**src/rtl/btn_pkg.sv**
```systemverilog
// ---------------------------------------------------------------------------
// btn_pkg
// Shared definitions for the button auto-repeat controller:
//   - btn_state_t : per-channel FSM state encoding
//   - DEF_*       : default timing constants (12.5 kHz system clock)
//   - clog2()     : ceiling log2, used to range-check the counter width
// ---------------------------------------------------------------------------
package btn_pkg;

    typedef enum logic [2:0] {
        IDLE     = 3'd0,
        PRESS_DB = 3'd1,
        HOLD     = 3'd2,
        REPEAT   = 3'd3,
        REL_DB   = 3'd4
    } btn_state_t;

    localparam int DEF_DEBOUNCE_CYCLES = 512;
    localparam int DEF_REPEAT_DELAY    = 6250;
    localparam int DEF_REPEAT_PERIOD   = 1250;
    localparam int DEF_CNT_W           = 16;

    // Smallest r with 2**r >= value (0 for value <= 1).
    function automatic int clog2(input longint unsigned value);
        int result;
        result = 0;
        for (int i = 0; i < 63; i++) begin
            if ((64'd1 << i) < value) begin
                result = i + 1;
            end
        end
        return result;
    endfunction

endpackage

```
**src/rtl/btn_channel.sv**
```systemverilog
// ---------------------------------------------------------------------------
// btn_channel
// One push-button conditioning channel: two-flop synchroniser, press/release
// debounce and auto-repeat pulse generation with a single shared counter.
//
// Ports:
//   clk        in   system clock
//   rst        in   asynchronous active-high reset
//   btn_raw    in   raw (asynchronous) button level, active-high
//   repeat_en  in   1 = auto-repeat while held, 0 = one pulse per press
//   pulse      out  registered one-cycle step pulse
//   held       out  press accepted and release not yet debounced
//
// State table:
//   state    | meaning
//   IDLE     | button released, waiting for sync=1
//   PRESS_DB | counting stable-high cycles before accepting the press
//   HOLD     | press accepted, timing the initial repeat delay
//   REPEAT   | auto-repeating, one pulse every REPEAT_PERIOD cycles
//   REL_DB   | counting stable-low cycles before accepting the release
// ---------------------------------------------------------------------------
module btn_channel
    import btn_pkg::*;
#(
    parameter int DEBOUNCE_CYCLES = DEF_DEBOUNCE_CYCLES,
    parameter int REPEAT_DELAY    = DEF_REPEAT_DELAY,
    parameter int REPEAT_PERIOD   = DEF_REPEAT_PERIOD,
    parameter int CNT_W           = DEF_CNT_W
) (
    input  logic clk,
    input  logic rst,
    input  logic btn_raw,
    input  logic repeat_en,
    output logic pulse,
    output logic held
);

    localparam logic [CNT_W-1:0] DB_LAST     = CNT_W'(DEBOUNCE_CYCLES - 1);
    localparam logic [CNT_W-1:0] DELAY_LAST  = CNT_W'(REPEAT_DELAY - 1);
    localparam logic [CNT_W-1:0] PERIOD_LAST = CNT_W'(REPEAT_PERIOD - 1);
    localparam logic [CNT_W-1:0] CNT_ONE     = CNT_W'(1);

    logic             sync_meta;
    logic             btn_sync;
    btn_state_t       state;
    btn_state_t       state_nxt;
    logic [CNT_W-1:0] cnt;
    logic [CNT_W-1:0] cnt_nxt;
    logic             pulse_nxt;

    always_ff @(posedge clk or posedge rst) begin
        if (rst) begin
            sync_meta <= 1'b0;
            btn_sync  <= 1'b0;
        end else begin
            sync_meta <= btn_raw;
            btn_sync  <= sync_meta;
        end
    end

    always_ff @(posedge clk or posedge rst) begin
        if (rst) begin
            state <= IDLE;
            cnt   <= '0;
            pulse <= 1'b0;
        end else begin
            state <= state_nxt;
            cnt   <= cnt_nxt;
            pulse <= pulse_nxt;
        end
    end

    always_comb begin
        state_nxt = state;
        cnt_nxt   = cnt;
        pulse_nxt = 1'b0;
        case (state)
            IDLE: begin
                if (btn_sync) begin
                    state_nxt = PRESS_DB;
                    cnt_nxt   = '0;
                end
            end
            PRESS_DB: begin
                if (!btn_sync) begin
                    state_nxt = IDLE;
                    cnt_nxt   = '0;
                end else if (cnt == DB_LAST) begin
                    state_nxt = HOLD;
                    cnt_nxt   = '0;
                    pulse_nxt = 1'b1;
                end else begin
                    cnt_nxt = cnt + CNT_ONE;
                end
            end
            HOLD: begin
                if (!btn_sync) begin
                    state_nxt = REL_DB;
                    cnt_nxt   = '0;
                end else if (repeat_en && (cnt == DELAY_LAST)) begin
                    state_nxt = REPEAT;
                    cnt_nxt   = '0;
                    pulse_nxt = 1'b1;
                end else if (cnt != DELAY_LAST) begin
                    // Saturates when repeat is off, so re-enabling repeat
                    // after a long hold fires on the next cycle.
                    cnt_nxt = cnt + CNT_ONE;
                end
            end
            REPEAT: begin
                if (!btn_sync) begin
                    state_nxt = REL_DB;
                    cnt_nxt   = '0;
                end else if (!repeat_en) begin
                    state_nxt = HOLD;
                    cnt_nxt   = '0;
                end else if (cnt == PERIOD_LAST) begin
                    cnt_nxt   = '0;
                    pulse_nxt = 1'b1;
                end else begin
                    cnt_nxt = cnt + CNT_ONE;
                end
            end
            REL_DB: begin
                // A short high during release is bounce: back to HOLD with
                // the repeat delay restarted and no new pulse.
                if (btn_sync) begin
                    state_nxt = HOLD;
                    cnt_nxt   = '0;
                end else if (cnt == DB_LAST) begin
                    state_nxt = IDLE;
                    cnt_nxt   = '0;
                end else begin
                    cnt_nxt = cnt + CNT_ONE;
                end
            end
            default: begin
                state_nxt = IDLE;
                cnt_nxt   = '0;
            end
        endcase
    end

    assign held = (state == HOLD) || (state == REPEAT) || (state == REL_DB);

endmodule

```
**src/rtl/btn_repeat_ctrl.sv**
```systemverilog
// ---------------------------------------------------------------------------
// btn_repeat_ctrl
// Increment/decrement button front end for the PWM duty-cycle block. Each
// button gets a debounce + auto-repeat channel; the outputs are then gated so
// that only one direction can step at a time.
//
// Ports:
//   clk           in   system clock (12.5 kHz nominal)
//   rst           in   asynchronous active-high reset
//   btn_incr_raw  in   raw increment button
//   btn_decr_raw  in   raw decrement button
//   repeat_en     in   auto-repeat enable
//   incr_pulse    out  one-cycle increment command
//   decr_pulse    out  one-cycle decrement command
//   incr_held     out  increment button accepted as held
//   decr_held     out  decrement button accepted as held
// ---------------------------------------------------------------------------
module btn_repeat_ctrl
    import btn_pkg::*;
#(
    parameter int DEBOUNCE_CYCLES = DEF_DEBOUNCE_CYCLES,
    parameter int REPEAT_DELAY    = DEF_REPEAT_DELAY,
    parameter int REPEAT_PERIOD   = DEF_REPEAT_PERIOD,
    parameter int CNT_W           = DEF_CNT_W
) (
    input  logic clk,
    input  logic rst,
    input  logic btn_incr_raw,
    input  logic btn_decr_raw,
    input  logic repeat_en,
    output logic incr_pulse,
    output logic decr_pulse,
    output logic incr_held,
    output logic decr_held
);

    localparam int MAX_AB    = (DEBOUNCE_CYCLES > REPEAT_DELAY) ? DEBOUNCE_CYCLES : REPEAT_DELAY;
    localparam int MAX_COUNT = (MAX_AB > REPEAT_PERIOD) ? MAX_AB : REPEAT_PERIOD;

    if (clog2(longint'(MAX_COUNT) + 64'd1) > CNT_W) begin : g_cnt_w_too_small
        $error("btn_repeat_ctrl: CNT_W too narrow for the configured cycle counts");
    end

    logic incr_raw_pulse;
    logic decr_raw_pulse;

    btn_channel #(
        .DEBOUNCE_CYCLES (DEBOUNCE_CYCLES),
        .REPEAT_DELAY    (REPEAT_DELAY),
        .REPEAT_PERIOD   (REPEAT_PERIOD),
        .CNT_W           (CNT_W)
    ) u_incr (
        .clk       (clk),
        .rst       (rst),
        .btn_raw   (btn_incr_raw),
        .repeat_en (repeat_en),
        .pulse     (incr_raw_pulse),
        .held      (incr_held)
    );

    btn_channel #(
        .DEBOUNCE_CYCLES (DEBOUNCE_CYCLES),
        .REPEAT_DELAY    (REPEAT_DELAY),
        .REPEAT_PERIOD   (REPEAT_PERIOD),
        .CNT_W           (CNT_W)
    ) u_decr (
        .clk       (clk),
        .rst       (rst),
        .btn_raw   (btn_decr_raw),
        .repeat_en (repeat_en),
        .pulse     (decr_raw_pulse),
        .held      (decr_held)
    );

    // Both inputs are registered, so this gating adds no glitch risk. A step
    // is dropped whenever the opposite button is active in any way; the
    // channels themselves keep running so timing resumes undisturbed.
    assign incr_pulse = incr_raw_pulse & ~decr_held & ~decr_raw_pulse;
    assign decr_pulse = decr_raw_pulse & ~incr_held & ~incr_raw_pulse;

endmodule

```
**config.mk**
```make
export PLATFORM = ihp-sg13g2
export DESIGN_NAME = btn_repeat_ctrl
export DESIGN_NICKNAME = d
export VERILOG_FILES = /design/src/rtl/btn_pkg.sv /design/src/rtl/btn_channel.sv /design/src/rtl/btn_repeat_ctrl.sv
export SDC_FILE = /design/constraint.sdc
export NUM_CORES = 1
export LEC_CHECK = 0
export BUFFER_PORTS_ARGS = -buffer_cell sg13g2_buf_2
export CORE_ASPECT_RATIO = 2
export CORE_MARGIN = 25
export CORE_UTILIZATION = 55
export CTS_BUF_LIST = sg13g2_buf_16
export CTS_CLUSTER_DIAMETER = 150
export CTS_CLUSTER_SIZE = 8
export DETAILED_ROUTE_END_ITERATION = 8
export PLACE_DENSITY = 0.86
export SYNTH_ARGS = -nofsm -noshare
export SYNTH_HDL_FRONTEND = slang
export SYNTH_SLANG_ARGS = --single-unit
```
**constraint.sdc**
```tcl
create_clock -name clk -period 1.5 [get_ports clk]
set_input_delay 0.3 -clock clk [delete_from_list [all_inputs] [get_ports clk]]
set_output_delay 0.3 -clock clk [all_outputs]
set_load 0.05 [all_outputs]
```
**ihp-sg13g2_excerpts/config.mk**
```make
# From ihp-sg13g2/config.mk (excerpt)
# The design's config.mk overrides what is set with ?=.
export DONT_USE_CELLS += \
sg13g2_lgcp_1 \
sg13g2_sighold \
sg13g2_slgcp_1 \
sg13g2_dfrbp_2
export MIN_ROUTING_LAYER    ?= Metal2
export MAX_ROUTING_LAYER    ?= Metal5
```
**ihp-sg13g2_excerpts/tech.lef**
```lef
# From ihp-sg13g2/lef/sg13g2_tech.lef (excerpt)
LAYER Metal2
  TYPE ROUTING ;
  DIRECTION VERTICAL ;
  PITCH 0.48 ;
  WIDTH 0.20 ;
END Metal2
LAYER Metal3
  TYPE ROUTING ;
  DIRECTION HORIZONTAL ;
  PITCH 0.42 ;
  WIDTH 0.20 ;
END Metal3
LAYER Metal4
  TYPE ROUTING ;
  DIRECTION VERTICAL ;
  PITCH 0.48 ;
  WIDTH 0.20 ;
END Metal4
LAYER Metal5
  TYPE ROUTING ;
  DIRECTION HORIZONTAL ;
  PITCH 0.42 ;
  WIDTH 0.20 ;
END Metal5
# From ihp-sg13g2/lef/sg13g2_stdcell.lef (excerpt)
SITE CoreSite
  CLASS CORE ;
  SIZE 0.48 BY 3.78 ;
END CoreSite
```
**ihp-sg13g2_excerpts/setRC.tcl**
```tcl
# From ihp-sg13g2/setRC.tcl (excerpt)
# kohm/um and pF/um, for estimates until the routed wires are extracted.
set_layer_rc -layer Metal2 -resistance 2.53519E-03 -capacitance 1.69121E-04
set_layer_rc -layer Metal3 -resistance 1.54329E-03 -capacitance 1.82832E-04
set_layer_rc -layer Metal4 -resistance 6.31424E-04 -capacitance 1.66454E-04
set_layer_rc -layer Metal5 -resistance 6.84051E-04 -capacitance 8.57431E-05
set_wire_rc -signal -resistance 2.07259E-03 -capacitance 1.73072E-04
set_wire_rc -clock -resistance 2.48603E-03 -capacitance 1.44812E-04
```
**ihp-sg13g2_excerpts/cells.lib**
```liberty
/* Excerpt of the cell library that the flow read, with its values unchanged. Cells: for some kinds
   of gate, the type with the most total area after synthesis of run 1. It also covers part of the
   worst setup path after synthesis of run 1. Some of that path's arcs have their delay table, with
   only the index points near the path's slews and loads. Everything else is left out. */
/* ihp-sg13g2/lib/sg13g2_stdcell_typ_1p20V_25C.lib */
library (sg13g2_stdcell_typ_1p20V_25C) {
  delay_model : table_lookup;
  capacitive_load_unit (1,pf);
  leakage_power_unit : "1pW";
  time_unit : "1ns";
  voltage_unit : "1V";
  nom_temperature : 25;
  nom_voltage : 1.2;
  operating_conditions (sg13g2_stdcell_typ_1p20V_25C) {
    process : 1;
    temperature : 25;
    voltage : 1.2;
  }
  lu_table_template (TIMING_DELAY_7x7ds1) {
    variable_1 : input_net_transition;
    variable_2 : total_output_net_capacitance;
  }
  cell (sg13g2_buf_1) {
    area : 7.2576;
    pin (X) {
      direction : "output";
      function : "A";
      max_capacitance : 0.3;
      timing () {
        related_pin : "A";
        timing_sense : positive_unate;
        timing_type : combinational;
        cell_rise (TIMING_DELAY_7x7ds1) {
          index_1 ("0.0186, 0.0966");
          index_2 ("0.001, 0.0234, 0.039");
          values ( \
            "0.0497009, 0.115315, 0.158891", \
            "0.0829743, 0.149228, 0.192875" \
          );
        }
      }
    }
    pin (A) {
      direction : "input";
      capacitance : 0.00226339;
      rise_capacitance : 0.00229273;
      fall_capacitance : 0.00223405;
    }
  }
  cell (sg13g2_dfrbpq_1) {
    area : 48.9888;
    cell_leakage_power : 510.516;
    pin (Q) {
      direction : "output";
      function : "IQ";
      max_capacitance : 0.3;
      timing () {
        related_pin : "CLK";
        timing_sense : non_unate;
        timing_type : rising_edge;
        cell_rise (TIMING_DELAY_7x7ds1) {
          index_1 ("0.0186, 0.0966");
          index_2 ("0.001, 0.0234");
          values ( \
            "0.156312, 0.221556", \
            "0.193883, 0.259702" \
          );
        }
      }
    }
    pin (CLK) {
      direction : "input";
      capacitance : 0.00276968;
      rise_capacitance : 0.00296935;
      fall_capacitance : 0.00253673;
    }
    pin (D) {
      direction : "input";
      capacitance : 0.00141962;
      rise_capacitance : 0.00140953;
      fall_capacitance : 0.00142972;
    }
    pin (RESET_B) {
      direction : "input";
      capacitance : 0.00508666;
      rise_capacitance : 0.00509659;
      fall_capacitance : 0.00507838;
    }
    ff (IQ,IQN) {
      clear : "RESET_B'";
      clocked_on : "CLK";
      next_state : "D";
    }
  }
  cell (sg13g2_nand2_1) {
    area : 7.2576;
    pin (Y) {
      direction : "output";
      function : "!(A*B)";
      max_capacitance : 0.3;
      timing () {
        related_pin : "A";
        timing_sense : negative_unate;
        timing_type : combinational;
        cell_fall (TIMING_DELAY_7x7ds1) {
          index_1 ("0.0186, 0.0966");
          index_2 ("0.039, 0.0648");
          values ( \
            "0.187883, 0.29313", \
            "0.230177, 0.335584" \
          );
        }
      }
    }
    pin (A) {
      direction : "input";
      capacitance : 0.00288593;
      rise_capacitance : 0.00292764;
      fall_capacitance : 0.00284422;
    }
    pin (B) {
      direction : "input";
      capacitance : 0.00297812;
      rise_capacitance : 0.00309603;
      fall_capacitance : 0.0028602;
    }
  }
  cell (sg13g2_nand3b_1) {
    area : 12.7008;
    pin (Y) {
      direction : "output";
      function : "!(!A_N*B*C)";
      max_capacitance : 0.3;
      timing () {
        related_pin : "A_N";
        timing_sense : positive_unate;
        timing_type : combinational;
        cell_rise (TIMING_DELAY_7x7ds1) {
          index_1 ("0.0186, 0.0966, 0.174");
          index_2 ("0.001, 0.0234");
          values ( \
            "0.0549079, 0.1195", \
            "0.088347, 0.153572", \
            "0.109583, 0.17525" \
          );
        }
      }
    }
    pin (A_N) {
      direction : "input";
      capacitance : 0.00222256;
      rise_capacitance : 0.00225252;
      fall_capacitance : 0.00219259;
    }
    pin (B) {
      direction : "input";
      capacitance : 0.00297309;
      rise_capacitance : 0.00307879;
      fall_capacitance : 0.00286738;
    }
    pin (C) {
      direction : "input";
      capacitance : 0.00298984;
      rise_capacitance : 0.00311115;
      fall_capacitance : 0.00286853;
    }
  }
  cell (sg13g2_nand4_1) {
    area : 10.8864;
    cell_leakage_power : 91.5718;
    pin (Y) {
      direction : "output";
      function : "!(A*B*C*D)";
      max_capacitance : 0.3;
    }
    pin (A) {
      direction : "input";
      capacitance : 0.00287103;
      rise_capacitance : 0.00290247;
      fall_capacitance : 0.00283958;
    }
    pin (B) {
      direction : "input";
      capacitance : 0.00301034;
      rise_capacitance : 0.00310698;
      fall_capacitance : 0.00291369;
    }
    pin (C) {
      direction : "input";
      capacitance : 0.00302907;
      rise_capacitance : 0.00313842;
      fall_capacitance : 0.00291972;
    }
    pin (D) {
      direction : "input";
      capacitance : 0.00299934;
      rise_capacitance : 0.00312127;
      fall_capacitance : 0.00287742;
    }
  }
  cell (sg13g2_nor2_1) {
    area : 7.2576;
    cell_leakage_power : 82.9235;
    pin (Y) {
      direction : "output";
      function : "!(A+B)";
      max_capacitance : 0.3;
    }
    pin (A) {
      direction : "input";
      capacitance : 0.00304068;
      rise_capacitance : 0.00301218;
      fall_capacitance : 0.00306918;
    }
    pin (B) {
      direction : "input";
      capacitance : 0.00291906;
      rise_capacitance : 0.00299277;
      fall_capacitance : 0.00284534;
    }
  }
  cell (sg13g2_nor3_1) {
    area : 9.072;
    pin (Y) {
      direction : "output";
      function : "!(A+B+C)";
      max_capacitance : 0.3;
      timing () {
        related_pin : "C";
        timing_sense : negative_unate;
        timing_type : combinational;
        cell_rise (TIMING_DELAY_7x7ds1) {
          index_1 ("0.0966, 0.174, 0.3294");
          index_2 ("0.039, 0.0648");
          values ( \
            "0.42247, 0.648649", \
            "0.452484, 0.678887", \
            "0.516709, 0.74326" \
          );
        }
      }
    }
    pin (A) {
      direction : "input";
      capacitance : 0.00301098;
      rise_capacitance : 0.00297013;
      fall_capacitance : 0.00305182;
    }
    pin (B) {
      direction : "input";
      capacitance : 0.00302226;
      rise_capacitance : 0.00301265;
      fall_capacitance : 0.00303188;
    }
    pin (C) {
      direction : "input";
      capacitance : 0.00289876;
      rise_capacitance : 0.00297618;
      fall_capacitance : 0.00282134;
    }
  }
  cell (sg13g2_o21ai_1) {
    area : 9.072;
    cell_leakage_power : 126.64;
    pin (Y) {
      direction : "output";
      function : "!((A1+A2)*B1)";
      max_capacitance : 0.3;
    }
    pin (A1) {
      direction : "input";
      capacitance : 0.00337155;
      rise_capacitance : 0.00346418;
      fall_capacitance : 0.00327892;
    }
    pin (A2) {
      direction : "input";
      capacitance : 0.0033406;
      rise_capacitance : 0.00352754;
      fall_capacitance : 0.00315366;
    }
    pin (B1) {
      direction : "input";
      capacitance : 0.00320963;
      rise_capacitance : 0.00329962;
      fall_capacitance : 0.00311964;
    }
  }
  cell (sg13g2_xor2_1) {
    area : 14.5152;
    cell_leakage_power : 184.817;
    pin (X) {
      direction : "output";
      function : "(A^B)";
      max_capacitance : 0.3;
    }
    pin (A) {
      direction : "input";
      capacitance : 0.00574527;
      rise_capacitance : 0.00581365;
      fall_capacitance : 0.00567688;
    }
    pin (B) {
      direction : "input";
      capacitance : 0.00513561;
      rise_capacitance : 0.00521677;
      fall_capacitance : 0.00505445;
    }
  }
}
```
; ---- Cells and area after synthesis of run 1, for the excerpt's cell types
[synth_cell_usage]
columns = cell, count, total_area_um2
row1 = dfrbpq_1, 44, 2155.5
row2 = nor2_1, 34, 246.8
row3 = nand4_1, 19, 206.8
row4 = o21ai_1, 22, 199.6
row5 = nand2_1, 22, 159.7
row6 = xor2_1, 11, 159.7
row7 = nor3_1, 9, 81.6
row8 = nand3b_1, 5, 63.5
row9 = buf_1, 8, 58.1
row10 = other types (21), 161, 1645.5
row11 = all cells, 335, 4976.8

; ---- Worst setup path after synthesis of run 1, arc by arc
; OpenSTA, ideal clock, no wires.
[synth_launch]
kind = register -> output
launch_clock_arrival_ns = 0.0000
[synth_arcs]
columns = cell, pins, edge_in_out, in_slew_ns, load_cap_pF, cell_delay_ns, out_arrival_ns
row1 = dfrbpq_1, CLK->Q, rise->rise, 0.0000, 0.0084, 0.1689, 0.1689
row2 = buf_1, A->X, rise->rise, 0.0456, 0.0282, 0.1404, 0.3093
row3 = nand3b_1, A_N->Y, rise->rise, 0.1230, 0.0098, 0.1212, 0.4304
row4 = nand2_1, A->Y, rise->fall, 0.0705, 0.0528, 0.2725, 0.7029
row5 = nor3_1, C->Y, fall->rise, 0.3011, 0.0500, 0.6016, 1.3045
[synth_path_end]
t_arrival_ns = 1.3045
required_ns = 1.2000
path_slack_ns = -0.1045

==> qor.csv, run 1 <==
metric,value,unit
num tapcells,0,
Least-Margin Pin Slew,0.288,ns
syn nets,340,
Max-cap violations,0,
CP startpoint kind,flip-flop,
Die ar.,21600,µm²
clk sink count,44,
critical path class,reg2reg,
Detail Route Antenna Nets,0,
port buffer count,8,
Placed Area,5240,µm²
Hold Path End,u_incr.btn_sync$_DFF_PP0_,
ys flop type,dfrbpq_1,
most frequent cells after synthesis,"dfrbpq_1 (44), nor2_1 (34), nand2_1 (22), nand3_1 (22), o21ai_1 (22)",
TritonCTS clock tree,done,
# hold bufs at CTS,0,
dpl ws,0.00896,ns
fin crit share,96.7,%
fin nets,387,
antenna violations before repair,0,
root buffer cell,buf_16,
"Reg clk slew, reported paths",0.02,ns
CP Max Fanout,6,
final slew viol count,0,
syn_area_per_cell,14.9,µm²
WP data arrival,1.48,ns
DR iter-0 viols,222,
first-pass GRT wire length,15.4,mm
Via density,7.03,
io pins,9,
Slew headroom,88.5,%
worst hold path startpoint,u_incr.sync_meta$_DFF_PP0_,
hold depth,0,
worst skew pair latency,0.16,ns
fmax,689,MHz
Fin. Hold Viols,0,
Die X,117,µm
Die Y-Extent,185,µm
area fraction of the dominant cell type after synthesis,43.3,%
final setup vio count,0,
"FF+latch count, synth",44,
worst clock skew,0.00257,ns
Routed WL per cell,24.9,µm
"Area growth, synth to finish",14.8,%
sequential cell area fraction in the yosys report,43.3,%
largest net degree at the start of global routing,9,
CP Capture Type,flip-flop,
status,"finished, final reports clean",
gr usage total,6.37,%
vias in the first global route,2365,
ANT cells,0,
P_leak,228,nW
total grt overflow,0,
Crit Reg-Reg Endpoint,u_decr.cnt[4]$_DFFE_PP0P_,
post-route cell area,5710,µm²
max-fanout violation count,0,
share of layout cells above drive strength 1,7.55,%
number of synthesis warnings,1,
post-synthesis cell count,335,
core area,8830,µm²
Mapped Area,4980,µm²
drt total wl,9.55,mm
"count leader, synth",dfrbpq_1,
R2R depth,8,
clk buf depth,2,
CTS Buf Count,9,
H-tree depth,3,
post-DP HPWL,7.43,mm
DRC violations left,0,
"Worst Setup Slack, final",0.0491,ns
top post-synthesis cells by area,"dfrbpq_1 (43%), nor2_1 (5.0%), nand4_1 (4.2%), nand3_1 (4.0%), o21ai_1 (4.0%)",
starting density of the core,56.4,%
Cell Rows,35,
Final Critical Period,1.45,ns
GP Congestion,0.512,
CP required,1.53,ns
Worst VDD drop,0.00652,V
Netlist cell types,30,
pwr/cell area,538,nW/µm²
Vias,2699,
leading area contributor after synthesis,dfrbpq_1,
TritonRoute pass-1 iters,4,
worst reg2reg path startpoint,u_decr.cnt[2]$_DFFE_PP0P_,
Hold Path Class,reg2reg,
flop2flop setup slack,0.05,ns
## flip-flops by register name, indices dropped and copies added (netlist names)
register and cells:
u_incr.state 3, u_decr.sync_meta 1, u_incr.btn_sync 1, u_decr.pulse 1, u_decr.btn_sync 1, u_incr.cnt 16, u_incr.pulse 1, u_decr.state 3
u_incr.sync_meta 1, u_decr.cnt 16
## critical path: stages (launching register included)
cell and delay, ns:
dfrbpq_1 0.21, or4_1 0.25, nor3_2 0.15, nand4_1 0.19, buf_1 0.12, nand2_2 0.06
buf_1 0.15, o21ai_1 0.11, o21ai_1 0.06
## worst max-delay path by stage
stage,startpoint,endpoint,slack [ns],cells past startpoint
floorplan,u_incr.state[1]$_DFFE_PP0P_,decr_pulse,0.02,5
global placement,u_decr.cnt[2]$_DFFE_PP0P_,u_decr.cnt[6]$_DFFE_PP0P_,0.09,6
detailed placement,u_decr.cnt[2]$_DFFE_PP0P_,u_decr.cnt[6]$_DFFE_PP0P_,0.009,6
CTS,u_decr.cnt[2]$_DFFE_PP0P_,u_decr.cnt[6]$_DFFE_PP0P_,0.00008,6
global route,u_decr.cnt[2]$_DFFE_PP0P_,u_decr.cnt[4]$_DFFE_PP0P_,-0.02,8
finish,u_decr.cnt[2]$_DFFE_PP0P_,u_decr.cnt[4]$_DFFE_PP0P_,0.05,8
## layout by cell type, fill, tap and decap left out, types with 10 or more instances in the layout
cell type / n
xor2_1: 11
o21ai_1: 22
and2_1: 14
nor2_1: 34
buf_2: 14
nand3_1: 22
nand2b_1: 20
dfrbpq_1: 44
nand2_1: 21
a21oi_1: 17
a21o_1: 12
nand4_1: 19
nor4_1: 10
buf_1: 32
inv_1: 20
## stage by stage
step	total power (W)	std cells	utilization (%)	hold WS (ns)	setup TNS (ns)
2_1_floorplan	0.00177	335	-	0.184	0
3_3_place_gp	0.00182	368	59.4	0.184	0
3_5_place_dp	0.00183	368	59.4	0.184	0
4_1_cts	0.00308	381	64.2	0.191	0
5_1_grt	0.00316	384	64.7	0.194	-0.106
6_report	0.00308	384	64.7	0.191	0
## routing by layer
layer | vias to the layer above | global-route usage (%) | routed length, µm
Metal1 | 1338 | - | -
Metal4 | 0 | 0.656 | 893
Metal2 | 1225 | 20.3 | 5740
Metal5 | - | 0 | 0
Metal3 | 136 | 6.48 | 2910
## area by class of cell
| type | count | area (µm²) |
|---|---|---|
| sequential | 44 | 2160 |
| timing repair buffer | 46 | 359 |
| fill | 437 | 3120 |
| inverter | 16 | 87.1 |
| clock buffer | 9 | 408 |
| clock inverter | 4 | 21.8 |
| multi-input combinational | 265 | 2680 |
## power by group
group,internal [W],switching [W]
sequential,0.00163,0.0000229
combinational,0.0000691,0.000104
clock,0.000879,0.000370
total,0.00258,0.000497
## kinds of logic after synthesis
family	share of synthesized area [%]
AO/OA/AOI/OAI	12.0
XOR/XNOR	3.79
flip-flops	43.3
buffers and inverters	3.28
AND/OR/NAND/NOR	36.9
multiplexers	0.729
## timing repair
action                     in CTS  in global routing
gates resized for setup         0                  3
setup endpoints to repair       0                 12
setup buffers                   0                  3
(Power assumes the default switching activity.)
==> run 2, diff against run 1 <==
- MAX_ROUTING_LAYER: not set -> Metal4
- RECOVER_POWER: not set -> 100
==> qor.csv, run 2 (synthesis gave the netlist of run 1 again) <==
metric,value,unit,change
status,"finished, final reports clean",,
core area,8830,µm²,unchanged
WP data arrival,1.49,ns,about the same
Clk pwr share,40.6,%,about the same
gr usage total,8.87,%,+2.5 points
GP Congestion,0.631,,+23%
Least-Margin Pin Slew,0.286,ns,-0.00283 ns
Comb pwr share,5.6,%,about the same
fillers,442,,+1.1%
final setup vio count,0,,unchanged
Metal3 routed WL,2.84,mm,-2.6%
drt total wl,9.51,mm,-0.42%
CP startpoint kind,flip-flop,,
pwr/cell area,540,nW/µm²,+0.24%
fmax,694,MHz,+0.65%
max-fanout violation count,0,,unchanged
Max-cap violations,0,,unchanged
Fin Hold WS,0.190,ns,-0.000853 ns
Hold Path Class,reg2reg,,
starting density of the core,56.4,%,unchanged
Fin. Hold Viols,0,,unchanged
DR iter-0 viols,213,,-4.1%
fin crit share,96.1,%,-0.62 points
P_leak,229,nW,+0.17%
worst clock skew,0.00226,ns,-0.000305 ns
Detail Route Antenna Nets,0,,unchanged
Die ar.,21600,µm²,unchanged
total grt overflow,0,,unchanged
largest net degree at the start of global routing,9,,unchanged
"Reg clk slew, reported paths",0.02,ns,about the same
Final Util,64.5,%,-0.21 points
Worst VDD drop,0.00643,V,-1.4%
Routed WL per cell,24.8,µm,-0.42%
critical path class,reg2reg,,
CP Max Fanout,6,,unchanged
Via density,6.98,,-0.74%
post-DP HPWL,7.43,mm,unchanged
io pins,9,,unchanged
final slew viol count,0,,unchanged
DRC violations left,0,,unchanged
antenna violations before repair,0,,unchanged
DR WL Metal4,1.10,mm,+23%
wire length on Metal2,5.57,mm,-2.9%
ANT cells,0,,unchanged
"commonest non-fill, non-tap cell in the layout",dfrbpq_1,,
Psw,0.000495,W,-0.36%
Die Y-Extent,185,µm,unchanged
Slew headroom,88.6,%,+0.11 points
"Area growth, synth to finish",14.4,%,
most frequent cells in the layout,"dfrbpq_1 (44), buf_1 (36), nor2_1 (34), nand3_1 (22), o21ai_1 (22)",,
switch share,16.1,%,-0.046 points
vias in the first global route,2378,,+0.55%
share of layout cells above drive strength 1,6.25,%,-1.3 points
clk sink count,44,,unchanged
CTS Buf Count,9,,unchanged
num tapcells,0,,unchanged
worst skew pair latency,0.16,ns,about the same
CP Capture Type,flip-flop,,
Vias,2679,,-0.74%
fin nets,387,,unchanged
Die X,117,µm,unchanged
TritonCTS clock tree,done,,
first-pass GRT wire length,15.5,mm,+0.47%
Top Registers,"u_decr.cnt: 16 flops, u_incr.cnt: 16 flops",,
root buffer cell,buf_16,,
Cell Rows,35,,unchanged
Final Critical Period,1.44,ns,-0.00931 ns
H-tree depth,3,,unchanged
CP required,1.54,ns,about the same
sequential share of power,53.8,%,about the same
TritonRoute pass-1 iters,4,,unchanged
clk buf depth,2,,unchanged
port buffer count,8,,unchanged
Internal,0.00258,W,about the same
[run 2: cell types whose count changed in the layout (fill, tap and decap cells not counted)]
cell    previous run  this run
buf_1             32        36
buf_2             14        10
nor4_1            10        11
nor4_2             2         1
[run 2: worst max-delay path, cell delays in order, from the launching register on]
cell and delay [ns]:
dfrbpq_1 0.21, or4_1 0.25, or3_1 0.14, or4_1 0.22
a221oi_1 0.19, buf_2 0.13, o21ai_1 0.06, a21o_1 0.12
[run 2: metrics by stage]
step	cell area, µm²	power (W)	std cells	TNS (ns)	setup WS, ns
finish	5690	0.00307	384	0	0.0584
global route	5690	0.00316	384	-0.107	-0.0215
CTS	5670	0.00308	381	0	0.0000805
detailed placement	5240	0.00183	368	0	0.00896
global placement	5240	0.00182	368	0	0.0873
floorplan	4980	0.00177	335	0	0.0195
[run 2: repair_timing]
| action | CTS | global route |
|---|---|---|
| hold buffers | 0 | 0 |
| resized for setup | 0 | 3 |
| setup buffers | 0 | 3 |
| setup endpoints to repair | 0 | 12 |
[run 2: worst paths after layout]
| path | slack, ns | cells after the start | endpoint | start |
|---|---|---|---|---|
| worst max-delay path | 0.06 | 7 | u_decr.cnt[7]$_DFFE_PP0P_ | u_decr.cnt[2]$_DFFE_PP0P_ |
| worst min-delay path | 0.19 | 0 | u_incr.btn_sync$_DFF_PP0_ | u_incr.sync_meta$_DFF_PP0_ |
| worst max register to register | 0.06 | 7 | u_decr.cnt[7]$_DFFE_PP0P_ | u_decr.cnt[2]$_DFFE_PP0P_ |
| worst min register to register | 0.19 | 0 | u_incr.btn_sync$_DFF_PP0_ | u_incr.sync_meta$_DFF_PP0_ |
| max in group asynchronous | 0.49 | 4 | u_decr.pulse$_DFF_PP0_ | rst |
| min in group asynchronous | 0.48 | 2 | u_incr.cnt[4]$_DFFE_PP0P_ | rst |
[run 2: layout make-up]
type	instances	area, µm²	share of cell area (%)
multi-input cells	265	2670	46.9
flip-flops and latches	44	2160	37.9
clock buffers	9	408	7.17
repair buffers	46	352	6.18
inverters	16	87.1	1.53
clock inverters	4	21.8	0.382
[run 2: per-layer routing]
layer	global-route usage (%)	vias to the layer above	part of all wire (%)
Metal4	0.656	0	12
Metal2	20.3	1189	59
Metal3	6.49	154	30
Metal1	-	1336	-
Metal5	-	-	0
[run 2: power groups by stage]
| stage | Combinational [W] | Sequential [W] | Clock, W |
|---|---|---|---|
| 6_report | 0.000172 | 0.00165 | 0.00125 |
| 5_1_grt | 0.000191 | 0.00166 | 0.00131 |
| 4_1_cts | 0.000168 | 0.00165 | 0.00126 |
| 3_5_place_dp | 0.000164 | 0.00166 | 0 |
| 3_3_place_gp | 0.000160 | 0.00166 | 0 |
| 2_1_floorplan | 0.000112 | 0.00166 | 0 |
